`config.mk`:
```
export PLATFORM = ihp-sg13g2
export DESIGN_NAME = score_bcd_counter
export DESIGN_NICKNAME = d
export VERILOG_FILES = /design/src/rtl/score_bcd_counter.sv
export SDC_FILE = /design/constraint.sdc
export NUM_CORES = 1
export LEC_CHECK = 0
export BUFFER_PORTS_ARGS = -buffer_cell sg13g2_buf_2
export CORE_MARGIN = 35
export CORE_UTILIZATION = 52
export DETAILED_ROUTE_END_ITERATION = 6
export PLACE_DENSITY = 0.74
export SYNTH_ARGS = -nofsm -noshare
export SYNTH_HDL_FRONTEND = slang
export SYNTH_SLANG_ARGS = --single-unit
```
`constraint.sdc`:
```
create_clock -name clk -period 2.8 [get_ports clk]
set_input_delay 0.56 -clock clk [delete_from_list [all_inputs] [get_ports clk]]
set_output_delay 0.56 -clock clk [all_outputs]
set_load 0.01 [all_outputs]
```
`src/rtl/score_bcd_counter.sv`:
```
// Saturating multi-digit BCD game score with high-score register and new-record flag.
// Optional LEAD_BLANK_EN: leading zero digits on both output buses render as 4'hA (dash).
module score_bcd_counter #(
  parameter int unsigned DIGITS = 2
) (
  input  logic                  clk,
  input  logic                  rst,
  input  logic                  hit,
  input  logic                  miss,
  input  logic                  clear,
  input  logic                  enable,
  output logic [4*DIGITS-1:0]   score_bcd,
  output logic [4*DIGITS-1:0]   hiscore_bcd,
  output logic                  new_record
);

  localparam int unsigned W = 4 * DIGITS;

  logic [W-1:0] score_q;
  logic [W-1:0] hiscore_q;
  logic         new_record_q;
  logic         hit_q;
  logic         miss_q;
  logic         en_q;

  logic         hit_ev;
  logic         miss_ev;
  logic         end_ev;

  logic [W-1:0] score_inc;
  logic [W-1:0] score_dec;
  logic         all_nines;
  logic         is_zero;
  logic         carry;
  logic         borrow;
  logic [3:0]   dig;

  assign hit_ev  = hit & ~hit_q;
  assign miss_ev = miss & ~miss_q;
  assign end_ev  = en_q & ~enable;

  // Per-digit ripple increment/decrement plus saturation/floor detection.
  always_comb begin
    score_inc = score_q;
    score_dec = score_q;
    carry     = 1'b1;
    borrow    = 1'b1;
    all_nines = 1'b1;
    is_zero   = 1'b1;
    dig       = 4'd0;
    for (int i = 0; i < int'(DIGITS); i++) begin
      dig = score_q[4*i +: 4];
      if (dig != 4'd9) all_nines = 1'b0;
      if (dig != 4'd0) is_zero = 1'b0;
      if (carry) begin
        if (dig == 4'd9) begin
          score_inc[4*i +: 4] = 4'd0;
        end else begin
          score_inc[4*i +: 4] = 4'(dig + 4'd1);
          carry = 1'b0;
        end
      end
      if (borrow) begin
        if (dig == 4'd0) begin
          score_dec[4*i +: 4] = 4'd9;
        end else begin
          score_dec[4*i +: 4] = 4'(dig - 4'd1);
          borrow = 1'b0;
        end
      end
    end
  end

  // Event edge registers, score, high score and record flag.
  always_ff @(posedge clk) begin
    if (rst) begin
      hit_q        <= 1'b0;
      miss_q       <= 1'b0;
      en_q         <= 1'b0;
      score_q      <= '0;
      hiscore_q    <= '0;
      new_record_q <= 1'b0;
    end else begin
      hit_q  <= hit;
      miss_q <= miss;
      en_q   <= enable;
      if (clear) begin
        score_q      <= '0;
        new_record_q <= 1'b0;
      end else if (end_ev) begin
        // Packed BCD compares correctly as an unsigned binary number.
        if (score_q > hiscore_q) begin
          hiscore_q    <= score_q;
          new_record_q <= 1'b1;
        end else begin
          new_record_q <= 1'b0;
        end
      end else if (enable) begin
        if (hit_ev && !miss_ev && !all_nines) begin
          score_q <= score_inc;
        end else if (miss_ev && !hit_ev && !is_zero) begin
          score_q <= score_dec;
        end
      end
    end
  end

  assign new_record = new_record_q;

`ifdef LEAD_BLANK_EN
  // Replace leading zero digits with a dash code; digit 0 always shows.
  function automatic logic [W-1:0] lead_blank(input logic [W-1:0] v);
    logic [W-1:0] r;
    logic         lead;
    r    = v;
    lead = 1'b1;
    for (int i = int'(DIGITS) - 1; i >= 1; i--) begin
      if (lead && (v[4*i +: 4] == 4'd0)) begin
        r[4*i +: 4] = 4'hA;
      end else begin
        lead = 1'b0;
      end
    end
    return r;
  endfunction

  assign score_bcd   = lead_blank(score_q);
  assign hiscore_bcd = lead_blank(hiscore_q);
`else
  assign score_bcd   = score_q;
  assign hiscore_bcd = hiscore_q;
`endif

endmodule

```
==> impl_metrics.json, run 1 <==
{
  "worstSetupEndpointType": "register",
  "cts_resized": 0,
  "vias": 1321,
  "grt_pass1_vias": 1316,
  "port_buffers": 22,
  "die-area_sq_um": 19900,
  "powerDensity_nw_per_um2": 184,
  "htreeDepth": 2,
  "grt-ovfl-total": 0,
  "setup_ws_ns": 1.21,
  "cts_tree": "built",
  "nNetsFinal": 234,
  "setup_tns_ns": 0,
  "period_needed_ns": 1.59,
  "die_h_um": 141,
  "wl_metal3_um": 2230,
  "wl_metal4_um": 175,
  "hold_viol_final": 0,
  "max_stage_delay_ns": 0.31,
  "min_path_cells": 3,
  "drc": 0,
  "cts_hold_buffers": 0,
  "cp.required_ns": 2.86,
  "cts_made_buffers": 5,
  "synthTopCellsByCount": "nor2_1, dfrbpq_1, a21oi_1",
  "cp_cell_sequence": "buf_2 > nor2b_2 > and2_1 > a21oi_1 > or4_1 > or4_1 > a21oi_1",
  "place_ws_ns": 1.05,
  "period_share_pct": 56.7,
  "rows": 18,
  "drive_gt1_share_pct": 13.7,
  "hpwl_um": 4000,
  "drt_wl_total_um": 5020,
  "hp-class": "register to register",
  "drv_cap": 0,
  "startpoint_type": "input port",
  "synth_top_area_share_pct": 37.3,
  "finalMaxSlewViolations": 0,
  "metal2Wirelength_um": 2590,
  "yosysMostFrequentCell": "nor2_1",
  "critPathSlowestCell": "or4_1",
  "design_area_sq_um": 2980,
  "rsz0062_at_grt": "false",
  "path_class": "input port to register",
  "synth_area_leaders": "dfrbpq_1, mux2_1, nor2_1, a21oi_1, nand2b_1",
  "antenna_left": 0,
  "ir_worst_vdd_mv": 0.876,
  "clock-root-buffer": "buf_4",
  "ys_seq_elements": 20,
  "start_util_pct": 54.4,
  "status": "finished, final reports clean",
  "die_w_um": 141,
  "yosysTopAreaCell": "dfrbpq_1",
  "worst_ep_arrival_time_ns": 1.64,
  "clk_pin_slew_ns": 0.04,
  "synthesis.area_sq_um": 2630,
  "grtUsageTotal_pct": 3.44,
  "r2r_cells": 7,
  "synth.yosys.warnings": 1,
  "antenna_cells": 0,
  "synth_area_per_cell_sq_um": 14.6,
  "fmaxAchievable_mhz": 630,
  "cellLeakagePower_nw": 129,
  "relSlewSlack_pct": 85.1,
  "placed_area_sq_um": 2900,
  "syn_inst": 180,
  "cts_setup_buffers": 0,
  "globalplace.congestion": 0.497,
  "core_sq_um": 4830,
  "drt_first_pass_iters": 4,
  "fill_cells": 256,
  "grt_max_degree": 9,
  "ys.flop_type": "dfrbpq_1",
  "drv_fanout": 0,
  "ys_types": 33,
  "ios": 23,
  "clock_sinks": 20,
  "grt_pass1_wl_um": 7930,
  "cts_buffer_depth": 2,
  "setup_viol": 0,
  "via_per_inst": 5.85,
  "crit_fanout": 7,
  "wl_per_cell_um": 22.2,
  "ys_seq_area_share_pct": 37.3,
  "num_tap_cells": 0,
  "area_growth_pct": 13.2,
  "drt-initial-drc-count": 72,
  "clock_skew_ns": 0.00333,
  "antenna_found_initial": 0,
  "worst_pin_slew_ns": 0.374,
  "clk_latency_ns": 0.18
}
stage by stage:
step	utilization [%]	std cells	hold WS, ns	power [mW]
floorplan	-	199	0.358	0.415
global placement	60.1	221	0.347	0.423
detailed placement	60.1	221	0.351	0.423
CTS	61.6	226	0.362	0.553
global route	61.6	226	0.381	0.564
finish	61.6	226	0.360	0.547
registers in the layout, summed over array words and instances, names as in the netlist:
name	cells
en_q	1
hiscore_bcd	8
hit_q	1
miss_q	1
new_record	1
score_bcd	8
critical path, delay by kind of cell:
kind	cells	cell delay, ns
AND/OR/NAND/NOR	4	0.84
AO/OA/AOI/OAI	2	0.18
buffers and inverters	1	0.06
cell type report:
class / count / area, sq um / area share [%]
repair buffers: 29 / 250 / 8.41
multi-input cells: 141 / 1470 / 49.3
inverters: 11 / 59.9 / 2.01
clock buffers: 5 / 72.6 / 2.44
flip-flops and latches: 20 / 980 / 32.9
tie cells: 20 / 145 / 4.88
power breakdown:
part / internal (mW) / switching, mW
combinational: 0.0114 / 0.0185
clock: 0.0656 / 0.0619
sequential: 0.388 / 0.000789
total: 0.465 / 0.0812
placed cells by master, fill, tap and decap left out, types with 2 or more instances in the layout:
cell type and count:
a21o_1 2, xnor2_1 7, a21oi_1 14, nand2_1 6
or4_1 2, o21ai_1 12, a22oi_1 5, tiehi 20
nor2_1 23, nor3_2 2, nor2b_1 11, and2_1 6
buf_1 7, nor2b_2 2, and3_1 2, dfrbpq_1 20
nand3b_1 3, nand2b_1 12, or2_1 4, mux2_1 10
nand4_1 5, nor3_1 2, or3_1 2, nand3_1 3
buf_4 5, buf_2 22, xor2_1 3, inv_1 11
worst paths after layout:
check,start,to,slack (ns)
worst max-delay path,hit,score_bcd[5]$_SDFFE_PP0P_,1.21
worst min-delay path,new_record$_SDFFE_PP0P_,new_record$_SDFFE_PP0P_,0.36
worst max register to register,score_bcd[4]$_SDFFE_PP0P_,score_bcd[6]$_SDFFE_PP0P_,1.33
worst min register to register,new_record$_SDFFE_PP0P_,new_record$_SDFFE_PP0P_,0.36
cells by family after synthesis:
family / Yosys count / share of synthesized area, %
xor gates and xnor gates: 10 / 5.52
AOI/OAI and AO/OA: 34 / 12.6
other: 1 / 0.276
and+or+nand+nor: 87 / 30.9
buffers and inverters: 18 / 6.63
DFF: 20 / 37.3
muxes: 10 / 6.90
layer usage:
layer | part of all wire [%] | global-route usage (%) | up-vias
Metal5 | 0.54 | 0 | -
Metal4 | 3.5 | 0.0226 | 3
Metal3 | 44 | 5.63 | 38
Metal2 | 52 | 8.42 | 580
Metal1 | - | - | 700
Power figures use the tool's default switching activity.
==> inputs of run 2 (changes only) <==
--- a/config.mk
+++ b/config.mk
@@ -5,6 +5,7 @@
 export SDC_FILE = /design/constraint.sdc
 export NUM_CORES = 1
 export LEC_CHECK = 0
+export ABC_AREA = 1
 export BUFFER_PORTS_ARGS = -buffer_cell sg13g2_buf_2
 export CORE_MARGIN = 35
 export CORE_UTILIZATION = 52
==> constraint.sdc (replaced) <==
create_clock -name clk -period 1.5 [get_ports clk]
set_input_delay 0.3 -clock clk [delete_from_list [all_inputs] [get_ports clk]]
set_output_delay 0.3 -clock clk [all_outputs]
set_load 0.01 [all_outputs]
==> run 2 against run 1 <==
Via count increased by 3.3%. Clock skew increased by 0.0025 ns. Combinational power increased to 8.0 times the previous value. Sequential power increased by 95%. Clock power increased by 90%. Synthesized cell count increased by 5.0%. Highest routed layer is now Metal4.
==> impl_metrics.json, run 2 <==
{
  "grtUsageTotal_pct": 3.66,
  "r2r_cells": 11,
  "cp_top_family": "simple AND/OR/NAND/NOR gates",
  "wl_metal4_um": 191,
  "cp.required_ns": 1.57,
  "grt-ovfl-total": 0,
  "num_tap_cells": 0,
  "path_buf_inv": 2,
  "antenna_cells": 0,
  "hold_start": "rst",
  "grt_pass1_wl_um": 8240,
  "power.share.clock_pct": 19.6,
  "synth_top_area_share_pct": 37.0,
  "antenna_left": 0,
  "clk_pin_slew_ns": 0.04,
  "vias": 1365,
  "via_per_inst": 5.64,
  "dpl.cell_count": 236,
  "comb_power_share_pct": 19.3,
  "antenna_found_initial": 0,
  "period_share_pct": 90.2,
  "rsz0062_at_grt": "false",
  "clock-root-buffer": "buf_4",
  "drt-initial-drc-count": 72,
  "period_needed_ns": 1.35,
  "ios": 23,
  "clock_sinks": 20,
  "cp_cell_sequence": "inv_2 > buf_1 > nand4_1 > nand2_2 > nand2_2 > nor2b_2 > nor2_1 > nand3_1 > nand2_1 > nand2_1 > nor2_1",
  "hold_ws_ns": 0.272,
  "ys_seq_elements": 20,
  "wl_per_cell_um": 21.8,
  "worst_pin_slew_ns": 0.345,
  "grt_max_degree": 9,
  "ys_seq_area_share_pct": 37.0,
  "rr_startpoint": "score_bcd[2]$_SDFFE_PP0P_",
  "die-area_sq_um": 20000,
  "min_path_cells": 2,
  "ys.flop_type": "dfrbpq_1",
  "worstSetupEndpointType": "register",
  "relSlewSlack_pct": 86.3,
  "wl_metal3_um": 2090,
  "clk_latency_ns": 0.19,
  "synth.yosys.warnings": 1,
  "drt_wl_total_um": 5260,
  "grt_pass1_vias": 1361,
  "netSwitchingFraction_pct": 22.6,
  "nNetsFinal": 250,
  "status": "finished, final reports clean",
  "cts_buffer_depth": 2,
  "pwr-share-seq_pct": 61.1,
  "max_stage_delay_ns": 0.28,
  "crit_fanout": 7,
  "cellLeakagePower_nw": 122,
  "hold-path-endpoint": "miss_q$_SDFF_PP0_",
  "ir_worst_vdd_mv": 3.97,
  "powerDensity_nw_per_um2": 406,
  "port_buffers": 22,
  "yosysMostFrequentCell": "nand2_1",
  "path_class": "register to register",
  "hold_viol_final": 0,
  "synthesis.area_sq_um": 2650,
  "fmaxAchievable_mhz": 739,
  "internal_power_mw": 0.962,
  "cts_made_buffers": 5,
  "start_util_pct": 54.7,
  "setup_viol": 0,
  "syn_inst": 189,
  "area_growth_pct": 15.6,
  "finalNonFillerCells": 242,
  "synth_area_leaders": "dfrbpq_1, nand2_2, nand2_1, nor2b_2, nand4_1",
  "rows": 18,
  "synthTopCellsByCount": "nand2_1, dfrbpq_1, nand2_2",
  "ys_types": 29,
  "clock_skew_ns": 0.00588,
  "setup_tns_ns": 0,
  "drv_fanout": 0,
  "synth_area_per_cell_sq_um": 14.0,
  "mostFrequentLayoutCell": "buf_2",
  "timing.rr.end": "score_bcd[6]$_SDFFE_PP0P_",
  "htreeDepth": 2,
  "worst_ep_arrival_time_ns": 1.42,
  "finalMaxSlewViolations": 0,
  "drt_first_pass_iters": 4,
  "drv_cap": 0,
  "drc": 0,
  "cts_tree": "built",
  "power.net_switching_mw": 0.282,
  "startpoint_type": "register",
  "hpwl_um": 4330,
  "die_h_um": 141,
  "ff2ff_setup_slack_ns": 0.15,
  "finalPower_mw": 1.24,
  "die_w_um": 141,
  "globalplace.congestion": 0.498,
  "hp-class": "input port to register",
  "critPathSlowestCell": "dfrbpq_1",
  "final_cell_mix": "buf_2, nand2_1, dfrbpq_1, tiehi, nand2_2",
  "drive_gt1_share_pct": 32.6,
  "metal2Wirelength_um": 2980,
  "yosysTopAreaCell": "dfrbpq_1",
  "core_sq_um": 4830
}
run 2: changes by cell type after synthesis, moves of 6 or more:
cell and delta:
nand2_1 +15, nor2_1 -7, nor2b_1 -8, inv_2 +11, mux2_1 -10, nor2b_2 +8, nand4_1 +6, nand2b_1 -10
nand2_2 +17
run 2: logic make-up (layout without fill, tap and decap cells):
kind of cell	count (synthesis)	count (layout)	synth area share [%]
other	1	20	0.274
and+or+nand+nor	99	99	36.4
xor gates and xnor gates	11	11	6.04
DFF	20	20	37.0
buffers and inverters	29	63	9.33
AOI/OAI and AO/OA	29	29	11.0
run 2: repair_timing:
item | in CTS | in global routing
gates resized for setup | 0 | 1
hold buffers | 0 | 0
setup buffers | 0 | 1
endpoints found under the setup margin | 0 | 10
run 2: final cells by class:
cell class	instances	area, sq um
clock buffer	5	72.6
inverter	25	161
sequential	20	980
tie	20	145
multi-input combinational	139	1410
timing repair buffer	33	288
fill	274	1770
run 2: stage by stage:
step / utilization [%] / worst slack (ns) / instance area [sq um]
final: 63.3 / 0.147 / 3060
after floorplan: - / 0.365 / 2780
after global placement: 61.4 / 0.115 / 2970
after global routing: 63.3 / 0.00804 / 3060
after detailed placement: 61.4 / 0.0351 / 2970
after CTS: 63.0 / 0.0226 / 3040
run 2: layer usage:
| metal | share of wire, % | vias to the layer above | global-route usage [%] |
|---|---|---|---|
| Metal5 | 0 | - | 0 |
| Metal4 | 3.6 | 0 | 0 |
| Metal3 | 40 | 33 | 5.63 |
| Metal2 | 57 | 612 | 9.40 |
| Metal1 | - | 720 | - |
run 2: worst max path at each step:
stage                                    startpoint                          end  slack [ns]  depth (start not counted)
after floorplan           score_bcd[6]$_SDFFE_PP0P_  hiscore_bcd[2]$_SDFFE_PP0P_        0.36                         10
after global placement    score_bcd[7]$_SDFFE_PP0P_  hiscore_bcd[3]$_SDFFE_PP0P_        0.12                         10
after global routing      score_bcd[2]$_SDFFE_PP0P_    score_bcd[4]$_SDFFE_PP0P_       0.008                         10
final                     score_bcd[2]$_SDFFE_PP0P_    score_bcd[6]$_SDFFE_PP0P_        0.15                         11
after CTS                 score_bcd[7]$_SDFFE_PP0P_  hiscore_bcd[2]$_SDFFE_PP0P_        0.02                         10
after detailed placement  score_bcd[7]$_SDFFE_PP0P_  hiscore_bcd[2]$_SDFFE_PP0P_        0.04                         10
run 2: power groups by stage:
| stage | registers (mW) | logic [mW] | clock network, mW |
|---|---|---|---|
| finish | 0.760 | 0.240 | 0.243 |
| global route | 0.761 | 0.263 | 0.272 |
| CTS | 0.760 | 0.237 | 0.251 |
| detailed placement | 0.769 | 0.237 | 0 |
| global placement | 0.768 | 0.226 | 0 |
| floorplan | 0.769 | 0.176 | 0 |
